<file path="src/rtl/parking_sensor_emulator.sv">
// -----------------------------------------------------------------------------
// parking_sensor_emulator
//   Drives the two parking-gate photo-sensor lines with the Gray-coded beam
//   sequences produced by a car entering, exiting or balking. It also keeps
//   enter/exit tallies so that a display can be checked against them.
//
// Ports
//   clk          in   1      system clock, rising edge
//   reset        in   1      synchronous active-high reset
//   cmd_valid    in   1      command request
//   cmd          in   2      00 enter, 01 exit, 10 enter-balk, 11 exit-balk
//   cmd_ready    out  1      high in IDLE; accept on cmd_valid & cmd_ready
//   a            out  1      outer beam, 1 = blocked
//   b            out  1      inner beam, 1 = blocked
//   busy         out  1      sequence in progress
//   done         out  1      one-cycle completion pulse
//   entered_cnt  out  CNT_W  completed enters, wrapping
//   exited_cnt   out  CNT_W  completed exits, wrapping
// -----------------------------------------------------------------------------
module parking_sensor_emulator #(
  parameter int unsigned DWELL_CYCLES = 11,
  parameter int unsigned GAP_CYCLES   = 2,
  parameter int unsigned CNT_W        = 8
) (
  input  logic             clk,
  input  logic             reset,
  input  logic             cmd_valid,
  input  logic [1:0]       cmd,
  output logic             cmd_ready,
  output logic             a,
  output logic             b,
  output logic             busy,
  output logic             done,
  output logic [CNT_W-1:0] entered_cnt,
  output logic [CNT_W-1:0] exited_cnt
);

  localparam int unsigned DWELL_W = (DWELL_CYCLES > 1) ? $clog2(DWELL_CYCLES) : 1;
  localparam int unsigned GAP_W   = (GAP_CYCLES > 1) ? $clog2(GAP_CYCLES) : 1;
  localparam int unsigned PHASE_W = 3;

  typedef enum logic [1:0] {
    S_IDLE  = 2'd0,
    S_PHASE = 2'd1,
    S_GAP   = 2'd2
  } state_e;

  state_e             state_q, state_d;
  logic [PHASE_W-1:0] phase_q, phase_d;
  logic [DWELL_W-1:0] dwell_q, dwell_d;
  logic [GAP_W-1:0]   gap_q,   gap_d;
  logic [1:0]         cmd_q,   cmd_d;

  logic               a_q, a_d;
  logic               b_q, b_d;
  logic               busy_q, busy_d;
  logic               done_q, done_d;
  logic               ready_q, ready_d;
  logic [CNT_W-1:0]   ent_q, ent_d;
  logic [CNT_W-1:0]   ext_q, ext_d;

  // Beam pattern: exit sequences are the enter sequences with a and b swapped;
  // balks continue the same walk back out the way the car came in.
  function automatic logic [1:0] phase_ab(input logic [1:0] c,
                                          input logic [PHASE_W-1:0] p);
    logic [1:0] ab_enter;
    ab_enter = 2'b00;
    unique case (p)
      3'd0:    ab_enter = 2'b10;
      3'd1:    ab_enter = 2'b11;
      3'd2:    ab_enter = 2'b01;
      3'd3:    ab_enter = 2'b11;
      3'd4:    ab_enter = 2'b10;
      default: ab_enter = 2'b00;
    endcase
    return c[0] ? {ab_enter[0], ab_enter[1]} : ab_enter;
  endfunction

  // Index of the final phase: 3 phases for enter/exit, 5 for balks.
  function automatic logic [PHASE_W-1:0] last_phase(input logic [1:0] c);
    return c[1] ? PHASE_W'(4) : PHASE_W'(2);
  endfunction

  // State register and sequencing counters.
  always_ff @(posedge clk) begin
    if (reset) begin
      state_q <= S_IDLE;
      phase_q <= '0;
      dwell_q <= '0;
      gap_q   <= '0;
      cmd_q   <= 2'b00;
    end else begin
      state_q <= state_d;
      phase_q <= phase_d;
      dwell_q <= dwell_d;
      gap_q   <= gap_d;
      cmd_q   <= cmd_d;
    end
  end

  // Next-state logic.
  always_comb begin
    state_d = state_q;
    phase_d = phase_q;
    dwell_d = dwell_q;
    gap_d   = gap_q;
    cmd_d   = cmd_q;
    unique case (state_q)
      S_IDLE: begin
        if (cmd_valid) begin
          state_d = S_PHASE;
          phase_d = '0;
          dwell_d = '0;
          cmd_d   = cmd;
        end
      end
      S_PHASE: begin
        if (dwell_q == DWELL_W'(DWELL_CYCLES - 1)) begin
          dwell_d = '0;
          if (phase_q == last_phase(cmd_q)) begin
            state_d = S_GAP;
            gap_d   = '0;
          end else begin
            phase_d = phase_q + PHASE_W'(1);
          end
        end else begin
          dwell_d = dwell_q + DWELL_W'(1);
        end
      end
      S_GAP: begin
        if (gap_q == GAP_W'(GAP_CYCLES - 1)) begin
          state_d = S_IDLE;
        end else begin
          gap_d = gap_q + GAP_W'(1);
        end
      end
      default: state_d = S_IDLE;
    endcase
  end

  // Output logic: outputs are computed from the next state so that the
  // registered lines line up exactly with the state they describe.
  always_comb begin
    a_d     = 1'b0;
    b_d     = 1'b0;
    busy_d  = (state_d != S_IDLE);
    ready_d = (state_d == S_IDLE);
    done_d  = (state_q == S_GAP) && (state_d == S_IDLE);
    ent_d   = ent_q;
    ext_d   = ext_q;
    if (state_d == S_PHASE) begin
      {a_d, b_d} = phase_ab(cmd_d, phase_d);
    end
    if (done_d && (cmd_q == 2'b00)) begin
      ent_d = ent_q + CNT_W'(1);
    end
    if (done_d && (cmd_q == 2'b01)) begin
      ext_d = ext_q + CNT_W'(1);
    end
  end

  // Registered outputs.
  always_ff @(posedge clk) begin
    if (reset) begin
      a_q     <= 1'b0;
      b_q     <= 1'b0;
      busy_q  <= 1'b0;
      done_q  <= 1'b0;
      ready_q <= 1'b1;
      ent_q   <= '0;
      ext_q   <= '0;
    end else begin
      a_q     <= a_d;
      b_q     <= b_d;
      busy_q  <= busy_d;
      done_q  <= done_d;
      ready_q <= ready_d;
      ent_q   <= ent_d;
      ext_q   <= ext_d;
    end
  end

  assign a           = a_q;
  assign b           = b_q;
  assign busy        = busy_q;
  assign done        = done_q;
  assign cmd_ready   = ready_q;
  assign entered_cnt = ent_q;
  assign exited_cnt  = ext_q;

endmodule

</file>
<file path="config.mk">
export PLATFORM = asap7
export DESIGN_NAME = parking_sensor_emulator
export DESIGN_NICKNAME = d
export VERILOG_FILES = /design/src/rtl/parking_sensor_emulator.sv
export SDC_FILE = /design/constraint.sdc
export NUM_CORES = 1
export LEC_CHECK = 0
export ABC_CLOCK_PERIOD_IN_PS = 300
export CAP_MARGIN = 20
export CORE_UTILIZATION = 35
export CORNER = BC
export CTS_CLUSTER_SIZE = 16
export DETAILED_ROUTE_END_ITERATION = 10
export DONT_BUFFER_PORTS = 1
export SYNTH_ARGS = -nofsm -noshare
export SYNTH_HDL_FRONTEND = slang
export SYNTH_SLANG_ARGS = --single-unit
export TNS_END_PERCENT = 30
</file>
<file path="constraint.sdc">
# times in ps, capacitances in fF
create_clock -name clk -period 300 [get_ports clk]
set_clock_uncertainty 20 [all_clocks]
set_input_delay 30 -clock clk [delete_from_list [all_inputs] [get_ports clk]]
set_output_delay 30 -clock clk [all_outputs]
set_load 2 [all_outputs]
</file>
After elaboration in Yosys (flattened, before gate mapping)
Index checks and enable logic that the tools add are counted.
W data, S select, Z words.
- ROM bits: 0
- output and inout port bits: 21
- flip-flop bits (word level): 33
- memories kept: 0
- bits in latches: 0
- logic and storage cells: 69
- memory bits (writable): 0
- shift operators: 0
- bitwise gates (word level): 1
- mux-type cells: 21
- $add $sub $neg: 5
- $lt $le $gt $ge: 0
- eq/ne operators: 13
- div/mod/pow operators: 0
- reduce and logical (&&, ||, !) cells: 16
- multipliers: 0
- operators by type and width (cell ; number):
    $add A8 B1 Y8 const B ; 2
    $mux W3 ; 4
    $pmux W2 S3 ; 2
    $mux W2 ; 5
    $mux W4 ; 2
    $pmux W4 S2 ; 1
    $eq A2 B1 Y1 const B ; 3
    $eq A3 B2 Y1 const B ; 2
    $logic_not A2 Y1 ; 3
    $ne A2 B2 Y1 const B ; 3
    $pmux W3 S2 ; 1
    $reduce_bool A2 Y1 ; 3
    $reduce_or A2 Y1 ; 3
    $mux W1 ; 5
    $add A4 B1 Y4 const B ; 1
    $eq A4 B4 Y1 const B ; 1
    $reduce_and A2 Y1 ; 2
    $add A3 B1 Y3 const B ; 1
    $eq A3 B1 Y1 const B ; 1
    $eq A3 B3 Y1 ; 1
    $eq A3 B3 Y1 const B ; 1
    $logic_and A1 B1 Y1 ; 3
    $logic_not A3 Y1 ; 1
    $reduce_and A3 Y1 ; 1
    other kinds (4) ; 4

Logic depth before layout (Yosys ltp)
Gate-level depths: netlist of the first run.
- depth after elaboration: 9
- mapped depth: 8
- gate-level depth less buffers: 6

Worst setup path before layout of the first run
Ideal clock, no wire load.
- path kind: register -> register
- start point: register state_q[0]
- end point: register ext_q[7] (netlist: exited_cnt[7])
- arrival time: 199.3 ps
- required time: 265.1 ps
- path slack: 65.8 ps
- cell stages (with the launch flop): 7
- library setup time: 14.9 ps
- period minus slack after synthesis: 234.2 ps
- cell sequence: DFFHQNx1 > INVx2 > OR5x1 > OR5x1 > OR4x1 > XNOR2x1 > AND2x4
- word-level cells in the longest chain between the ends: 6
- elaborated cells between the ends (all ways): 11
- classes of those cells: eq/ne: 2; mux: 5; reduce/logical: 4
- ends and longest elaborated chain (item ; RTL line ; source):
    start, declared ; 48 ; state_e state_q, state_d;
    start signal, assigned ; 93 ; state_q <= state_d;
    $mux W2 ; 120 ; if (phase_q == last_phase(cmd_q)) begin
    $mux W2 ; 118 ; if (dwell_q == DWELL_W'(DWELL_CYCLES - 1)) begin
    $pmux W2 S3 ; 108 ; unique case (state_q)
    $logic_not A2 Y1 ; 148 ; done_d = (state_q == S_GAP) && (state_d == S_IDLE);
    $logic_and A1 B1 Y1 * ; 148 ;
    $logic_and A1 B1 Y1 * ; 157 ; if (done_d && (cmd_q == 2'b01)) begin
    end signal, assigned ; 179 ; ext_q <= ext_d;
    end, declared ; 60 ; logic [CNT_W-1:0] ext_q, ext_d;
Mark *: on every way between the ends. The rest lies on a longest branch, timed or not.
A chain may end at the register's enable or synchronous reset.

Worst setup path after layout of the first run
- start point: register state_q[1]
- end point: register ext_q[7] (netlist: exited_cnt[7])
Same word-level chain as after synthesis.

==> results of run 1 <==
## flip-flops by register name, indices dropped and copies added, names as in the netlist
| register | flops |
|---|---|
| busy | 1 |
| a | 1 |
| cmd_q | 2 |
| exited_cnt | 8 |
| entered_cnt | 8 |
| dwell_q | 4 |
| state_q | 2 |
| cmd_ready | 1 |
| done | 1 |
| b | 1 |
| phase_q | 3 |
| gap_q | 1 |
## area by class of cell
cell class              instances  area (µm²)  area share (%)
repair buffers                  8      0.6124           2.458
well taps                      58       1.691           6.788
inverters                      40       1.764           7.080
multi-input cells             106       10.67           42.83
flip-flops and latches         33       9.623           38.62
clock buffers                   7      0.5540           2.224
## layer usage
| layer | GRT usage (%) | routed length [µm] | share of wire [%] | vias to the layer above |
|---|---|---|---|---|
| M6 | 0 | 0 | 0 | 0 |
| M1 | - | - | - | 617 |
| M7 | 0 | 0 | 0 | - |
| M4 | 2.367 | 34 | 9.6 | 18 |
| M2 | 10.43 | 151 | 42 | 751 |
| M5 | 1.362 | 11 | 3.1 | 0 |
| M3 | 8.737 | 159 | 45 | 76 |
## worst max-delay path, cell delays in order, from the launching register on
cell      delay (ps)
DFFHQNx1          59
OR5x1             46
OR5x1             47
OR4x1             35
XNOR2x1           12
AND2x4            15
## worst paths after layout
path,start,endpoint,slack [ps],cells past startpoint
worst max-delay path,state_q[1],exited_cnt[7],58,5
worst min-delay path,cmd[0],cmd_q[0],3,4
worst min register to register,entered_cnt[6],entered_cnt[6],29,2
worst max register to register,state_q[1],exited_cnt[7],58,5
## stage by stage
stage                     util (%)  hold slack [ps]  cells  worst slack (ps)  total power [mW]
after CTS                    39.82            2.376    252             58.01            0.2845
final                        39.82            2.752    252             57.63            0.2820
after detailed placement     38.23            6.392    239             55.71            0.1982
after global placement       38.23            6.294    239             57.58            0.1983
after global routing         39.82            2.750    252             51.55            0.2907
after floorplan                  -            25.38    185             65.81            0.1975
## synthesized netlist by cell type, types with 3 or more instances
cell type	count	area share (%)
OR5x1	4	2.1
NAND2x1	16	6.2
AOI21x1	3	1.5
AO21x1	6	2.3
NOR2x1	8	3.1
OR4x1	6	2.7
INVx1	39	7.6
BUFx2	4	1.3
OA211x2	4	2.1
OR3x1	11	4.3
AND4x1	4	1.8
DFFHQNx1	33	43
XNOR2x2	3	2.1
AND3x1	12	4.6
OR2x2	3	1.2
AND2x2	8	3.1
OAI21x1	6	3.1
## cells by family (layout without fill, tap and decap cells)
logic type	Yosys count	after routing
compound gates	27	27
buf+inv	46	55
xor+xnor	5	5
flops	33	33
simple gates	74	74
## power by group
group	internal (mW)	total [mW]	leakage, nW	switching [mW]
registers	0.169	0.171	5.39	0.00221
logic	0.00865	0.0231	8.60	0.0144
clock network	0.0347	0.0879	0.348	0.0532
total	0.212	0.282	14.3	0.0698
## repair_timing
| action | CTS | global route |
|---|---|---|
| hold endpoints to repair | 15 | 0 |
| resized for setup | 0 | 0 |
| hold buffers | 6 | 0 |
==> key figures, run 1 <==
Synthesis
  – Largest family of logic cells by synthesized area: simple AND/OR/NAND/NOR gates
  – Async set or reset register ratio after synthesis: 0%
  – Syn Nets: 190
  – Synthesized area per cell: 0.1221 µm²
  – Primary FF master, synth: DFFHQNx1
  – Sequential fraction of the synthesis area: 42.61%
  – Yosys warnings: 1
  – Compound-Gate Fraction of Synth Area: 13.36%
  – Simple-Gate Fraction of Synth Area: 30.21%
  – Adder-Cell Fraction of Synth Area: 0%
  – Cell Area, Synth: 22.58 µm²
  – Unique masters post-synth: 28
  – Synth Instances: 185
  – FF+latch count, synth: 33
  – Xor and xnor area share after synthesis: 3.680%

Setup path
  – WS Path Type: flop to flop
  – Crit path max fanout: 10
  – Critical Path RT: 310 ps
  – Arrival time worst endpoint: 252 ps
  – Crit path launch type: flop
  – Critical path capture point type: flop

Outcome
  – Status: finished, final reports clean

Global routing
  – Overall Global Routing Usage: 4.681%
  – Congestion Overflow GR: 0
  – Largest net degree at the start of global routing: 19
  – First-pass GRT wire length: 606 µm
  – Vias in the first global route: 1397

Run
  – Max-Cap Viols: 0

Layout
  – Share of post-route cells with drive strength above 1: 20.10%
  – Nets: 199
  – Most frequent cells in the layout: INVx1, DFFHQNx1, NAND2x1
  – Fin area: 24.92 µm²
  – Most common cell after layout, fill and taps aside: INVx1
  – Ant diodes: 0
  – Fill cells: 354
  – Area grow syn2layout: 10.33%

Routing
  – DRC: 0
  – Via-to-Cell Ratio: 5.802
  – Final WL: 356 µm
  – Drt wl/cell: 1.413 µm
  – Antenna Nets Post-Route: 0
  – Vias: 1462
  – First-pass iteration count of the detailed router: 2
  – Drt initial violations: 47

Floorplanning
  – FP Rows: 29
  – Core ar.: 62.58 µm²
  – Die H: 10.03 µm
  – IO Count: 26
  – Total die area: 100.6 µm²
  – Initial Util: 36.09%
  – Die X: 10.03 µm

Power
  – Leak: 14.34 nW
  – Pwr dens: 11320 mW/mm²
  – Peak VDD IR: 0.002082 V

Clock network
  – CTS tree: built
  – Post-CTS repair timing setup buffer count: 0
  – Clk slew on worst S/H paths: 22 ps
  – H-tree Lvls: 2
  – Root Driver: BUFx2
  – Buffer levels on the longest clock path: 2
  – Cts bufs inserted: 5
  – Worst-Skew Late Latency: 37 ps
  – Clock sinks: 33

Timing
  – Final setup viols: 0
  – Final Slew Violations: 0
  – Period minus WS final: 242.4 ps
  – Fin crit share: 80.79%
  – F_max: 4126 MHz
  – Setup TNS: 0 ps
  – Max transition margin: 80.11%
  – Slew @ Worst Pin: 63.64 ps
  – Final hold viol count: 0
  – RSZ-0062 raised after global routing: false

Placement
  – Area of placed instances: 23.93 µm²
  – Placer Congestion: 0.5210
  – PortBufs: 0
  – Dpl hpwl: 265.4 µm

Worst hold path
  – Worst min path class: primary input to flop
Power figures use the tool's default switching activity.
==> inputs of run 2 (changes only) <==
--- a/config.mk
+++ b/config.mk
@@ -5,7 +5,8 @@
 export SDC_FILE = /design/constraint.sdc
 export NUM_CORES = 1
 export LEC_CHECK = 0
-export ABC_CLOCK_PERIOD_IN_PS = 300
+export ABC_AREA = 1
+export ABC_CLOCK_PERIOD_IN_PS = 220
 export CAP_MARGIN = 20
 export CORE_UTILIZATION = 35
 export CORNER = BC
==> constraint.sdc (replaced) <==
# times in ps, capacitances in fF
create_clock -name clk -period 220 [get_ports clk]
set_clock_uncertainty 20 [all_clocks]
set_input_delay 22 -clock clk [delete_from_list [all_inputs] [get_ports clk]]
set_output_delay 22 -clock clk [all_outputs]
set_load 2 [all_outputs]
==> key figures, run 2 <==
Setup path
  – Arrival time worst endpoint: 209 ps
  – Most common cell on crit path: NOR2x1
  – Worst r2r path cells: 8
  – Critical path capture point type: flop
  – CP max stage delay: 49 ps
  – WP depth: 8
  – Slowest CP cell: DFFHQNx1
  – Crit path launch type: flop
  – Critical Path RT: 229 ps
  – Crit path max fanout: 4
  – Top delay family on crit path: simple AND/OR/NAND/NOR gates
  – CP cell instances: NOR2x1, AND2x2, NAND2x2, NOR2x1, AND3x1, NAND2x1, NOR2x1, NOR2x1
  – WP buf/inv: 0
  – WS Path Type: flop to flop

Synthesis
  – Synth top area cells: DFFHQNx1, OAI21x1, NOR2x1
  – Commonest cells in the netlist: DFFHQNx1, INVx1, OAI21x1, NOR2x1, NAND2x1
  – FF+latch count, synth: 33
  – Top cell type's share of synthesized area: 34.61%
  – Synth Instances: 223
  – Primary FF master, synth: DFFHQNx1
  – Syn Nets: 228
  – Synthesized area per cell: 0.1247 µm²
  – Sequential fraction of the synthesis area: 34.61%
  – Cell Area, Synth: 27.80 µm²
  – Yosys warnings: 1
  – Unique masters post-synth: 28
  – Async set or reset register ratio after synthesis: 0%
  – Top-count cell post-synth: DFFHQNx1
  – Area leader, netlist: DFFHQNx1

Power
  – Power Total: 423.9 µW
  – Leak: 19.71 nW
  – Peak VDD IR: 0.002918 V
  – Pwr dens: 13450 mW/mm²

Worst hold path
  – Hold path depth: 4
  – Worst min path class: primary input to flop

Outcome
  – Status: finished, final reports clean

Global routing
  – Overall Global Routing Usage: 4.883%
  – Congestion Overflow GR: 0
  – First-pass GRT wire length: 755 µm
  – Vias in the first global route: 1736
  – Largest net degree at the start of global routing: 15

Placement
  – Placer Congestion: 0.5462
  – PortBufs: 0
  – Dpl hpwl: 364.3 µm

Clock network
  – H-tree Lvls: 2
  – Cts bufs inserted: 5
  – Root Driver: BUFx2
  – CTS tree: built
  – Clock sinks: 33
  – Worst-Skew Late Latency: 37 ps
  – Buffer levels on the longest clock path: 2
  – Clk slew on worst S/H paths: 24 ps

Timing
  – Max transition margin: 76.63%
  – Slew @ Worst Pin: 74.77 ps
  – Final setup viols: 0
  – RSZ-0062 raised after global routing: false
  – Final Slew Violations: 0
  – Period minus WS final: 200.1 ps
  – Final hold viol count: 0
  – Fin crit share: 90.96%
  – Hold WS: 3.472 ps
  – F_max: 4997 MHz
  – Setup TNS: 0 ps

Run
  – Max-Cap Viols: 0

Floorplanning
  – FP Rows: 32
  – IO Count: 26
  – Core ar.: 76.52 µm²
  – Die H: 10.91 µm
  – Total die area: 119.1 µm²
  – Initial Util: 36.34%
  – Die X: 10.91 µm

Routing
  – Drt wl/cell: 1.461 µm
  – DRC: 0
  – First-pass iteration count of the detailed router: 2
  – Antenna Nets Post-Route: 0
  – Final WL: 453 µm
  – Drt initial violations: 11
  – Via-to-Cell Ratio: 5.735
  – Vias: 1778

Layout
  – Most common cell after layout, fill and taps aside: DFFHQNx1
  – Most frequent cells in the layout: DFFHQNx1, INVx1, OAI21x1
  – Post-layout util: 41.20%
  – Nets: 250
  – Share of post-route cells with drive strength above 1: 36.18%
  – Ant diodes: 0
  – Area grow syn2layout: 13.37%
==> run 2: cell types whose count changed after synthesis, moves of 5 or more <==
cell,delta
OR3x1,-11
NOR2x2,+7
NAND2x2,+6
OAI21x1,+16
NOR2x1,+12
AOI21x1,+6
OR4x1,-5
INVx1,-8
INVx2,+11
OA211x2,+7
==> run 2: kinds of logic after synthesis <==
kind of cell / Yosys count / synth area share [%]
compound gates: 57 / 23.75
buf+inv: 50 / 9.439
simple gates: 81 / 31.04
xor+xnor: 2 / 1.154
flops: 33 / 34.61
==> run 2: tightest hold or removal path, cell delays in order <==
cell and delay [ps]:
BUFx2 11, BUFx2 13, OA21x2 16, BUFx2 12
==> run 2: timing repair <==
item	4_1_cts	5_1_grt
endpoints found under the hold margin	19	0
resized for setup	0	0
setup buffers	0	0
hold buffers	11	0
==> run 2: path summary, 6_finish.rpt <==
path	start	end	slack (ps)
max reg2reg	entered_cnt[0]	entered_cnt[7]	20
min reg2reg	exited_cnt[5]	exited_cnt[5]	23
min	cmd[1]	cmd_q[1]	3
max	entered_cnt[0]	entered_cnt[7]	20
==> run 2: cell type report <==
type                            count  area [µm²]
Multi-Input combinational cell    140       15.56
Tap cell                           64       1.866
Timing Repair Buffer               19       1.560
Inverter                           46       2.289
Clock buffer                        7      0.5540
Sequential cell                    33       9.623
Clock inverter                      1     0.07290
Fill cell                         404       44.99
==> run 2: power breakdown <==
group / internal (mW) / switching [mW] / leakage [nW]
Sequential: 0.232 / 0.00548 / 5.39
Clock: 0.0497 / 0.0798 / 0.397
Combinational: 0.0226 / 0.0344 / 13.9
Total: 0.304 / 0.120 / 19.7
==> run 2: metrics by stage <==
| step | cells | instance area, µm² | setup WS, ps |
|---|---|---|---|
| after floorplan | 223 | 27.80 | 19.33 |
| after global placement | 291 | 30.09 | 18.03 |
| after detailed placement | 291 | 30.09 | 16.69 |
| after CTS | 310 | 31.52 | 18.87 |
| after global routing | 310 | 31.52 | 10.76 |
| final | 310 | 31.52 | 19.88 |
==> run 2: routing by layer <==
metal	routed length (µm)	vias to the layer above	track usage [%]
M2	184	946	10.66
M5	12	0	1.354
M1	-	756	-
M6	0	0	0
M4	41	14	2.574
M7	0	-	0
M3	215	62	9.293
==> inputs of run 3 (changes only) <==
--- a/config.mk
+++ b/config.mk
@@ -5,7 +5,7 @@
 export SDC_FILE = /design/constraint.sdc
 export NUM_CORES = 1
 export LEC_CHECK = 0
-export ABC_AREA = 1
+export ABC_AREA = 0
 export ABC_CLOCK_PERIOD_IN_PS = 220
 export CAP_MARGIN = 20
 export CORE_UTILIZATION = 35
@@ -13,7 +13,7 @@
 export CTS_CLUSTER_SIZE = 16
 export DETAILED_ROUTE_END_ITERATION = 10
 export DONT_BUFFER_PORTS = 1
+export MAX_ROUTING_LAYER = M5
 export SYNTH_ARGS = -nofsm -noshare
 export SYNTH_HDL_FRONTEND = slang
 export SYNTH_SLANG_ARGS = --single-unit
-export TNS_END_PERCENT = 30
==> key figures, run 3 (synthesis results as in run 1) <==
Timing
  – Final hold viol count: 0
  – Period minus WS final: 213.3 ps
  – RSZ-0062 raised after global routing: false
  – Slew @ Worst Pin: 43.46 ps
  – Max transition margin: 86.42%
  – Fin crit share: 96.97%
  – Final Slew Violations: 0
  – F_max: 4688 MHz
  – Final setup viols: 0

Power
  – Clock share of power: 32.1%
  – Switching power: 104.5 µW
  – Peak VDD IR: 0.002662 V
  – Power Total: 402.9 µW
  – Sequential power share: 57.7%
  – Leak: 16.30 nW
  – Cell internal pwr: 298.4 µW
  – Pwr dens: 15170 mW/mm²
  – Sw Share: 25.93%
  – Combinational power share: 10.2%

Routing
  – M3 routed WL: 171 µm
  – Drt wl/cell: 1.373 µm
  – M2 WL: 160 µm
  – Via-to-Cell Ratio: 5.694
  – Detail Route M4 WL: 27 µm
  – Antenna Nets Post-Route: 0
  – DRC: 0
  – Final WL: 372 µm
  – Top layer in use: M5
  – Drt initial violations: 30
  – First-pass iteration count of the detailed router: 3
  – Vias: 1543

Clock network
  – Clk slew on worst S/H paths: 23 ps
  – Cts bufs inserted: 5
  – CTS tree: built
  – Buffer levels on the longest clock path: 2
  – H-tree Lvls: 2
  – Root Driver: BUFx2
  – Post-CTS repair timing setup buffer count: 0
  – Clock sinks: 33
  – Worst-Skew Late Latency: 38 ps

Placement
  – Placer Congestion: 0.5310
  – Dpl hpwl: 284.4 µm
  – PortBufs: 0

Outcome
  – Status: finished, final reports clean

Layout
  – Fill cells: 347
  – Most common cell after layout, fill and taps aside: INVx1
  – Most frequent cells in the layout: INVx1, DFFHQNx1, NAND2x1, BUFx2, BUFx3
  – Ant diodes: 0
  – Share of post-route cells with drive strength above 1: 27.23%
  – Post-layout util: 42.45%
  – Area grow syn2layout: 17.63%
  – Nets: 217

Floorplanning
  – FP Rows: 29
  – Die H: 10.03 µm
  – Total die area: 100.6 µm²
  – IO Count: 26
  – Core ar.: 62.58 µm²
  – Initial Util: 36.09%
  – Die X: 10.03 µm

Setup path
  – Critical path capture point type: flop
  – WS Path Type: flop to flop
  – CP max stage delay: 44 ps
  – Critical Path RT: 238 ps
  – Top delay family on crit path: simple AND/OR/NAND/NOR gates
  – CP cell instances: INVx2, BUFx3, NAND2x1, OR4x1, OA211x2, AND2x2, AO32x1
  – Crit path max fanout: 6
  – WP buf/inv: 2
  – Crit path launch type: flop
  – Arrival time worst endpoint: 231 ps
  – Slowest CP cell: DFFHQNx1

Global routing
  – Overall Global Routing Usage: 6.437%
  – Congestion Overflow GR: 0
  – First-pass GRT wire length: 636 µm
  – Largest net degree at the start of global routing: 19
  – Vias in the first global route: 1506

Run
  – Max-Cap Viols: 0

Worst hold path
  – Worst min path class: primary input to flop
-- run 3: routing by layer --
layer | up-vias | track usage [%]
M5 | 0 | 1.745
M2 | 810 | 10.58
M7 | - | -
M6 | 0 | -
M3 | 59 | 9.711
M1 | 656 | -
M4 | 18 | 2.082
-- run 3: final cells by class --
cell class              count  area (µm²)  share of cell area, %
clock buffers               7      0.5540                  2.086
clock inverters             1     0.07290                 0.2744
inverters                  40       1.764                  6.641
multi-input cells         106       10.67                  40.18
flip-flops and latches     33       9.623                  36.22
well taps                  58       1.691                  6.367
repair buffers             26       2.187                  8.233
-- run 3: metrics by stage --
step	setup WS, ps	instance area (µm²)	setup TNS, ps	instances	hold slack [ps]
2_1_floorplan	-10.74	22.58	-39.12	185	17.38
3_3_place_gp	4.180	25.21	0	253	-1.908
3_5_place_dp	1.984	25.21	0	253	-1.824
4_1_cts	4.675	26.56	0	271	3.713
5_1_grt	1.502	26.56	0	271	5.705
6_report	6.667	26.56	0	271	4.976
-- run 3: final timing paths --
check / startpoint / endpoint / slack [ps] / cells past startpoint
setup / recovery: state_q[0] / b / 7 / 7
hold / removal: cmd[0] / cmd_q[0] / 5 / 5
setup reg to reg: state_q[0] / b / 7 / 7
hold reg to reg: entered_cnt[6] / entered_cnt[6] / 29 / 2
-- run 3: power groups by stage --
stage	combinational, mW	sequential [mW]	clock (mW)
CTS	0.0413	0.233	0.132
detailed placement	0.0357	0.242	0
global route	0.0433	0.233	0.138
global placement	0.0360	0.242	0
finish	0.0411	0.232	0.129
floorplan	0.0273	0.242	0
-- run 3: worst reg2reg max path: cells and delay by family (launching register included) --
family	cells	stage delay, ps
compound gates	2	57
buf+inv	2	27
flops	1	44
simple gates	3	65
-- run 3: what timing repair did --
item                                   CTS  global route
gates resized for setup                  0             0
setup endpoints to repair                0             1
hold buffers                            10             0
endpoints found under the hold margin   33             0
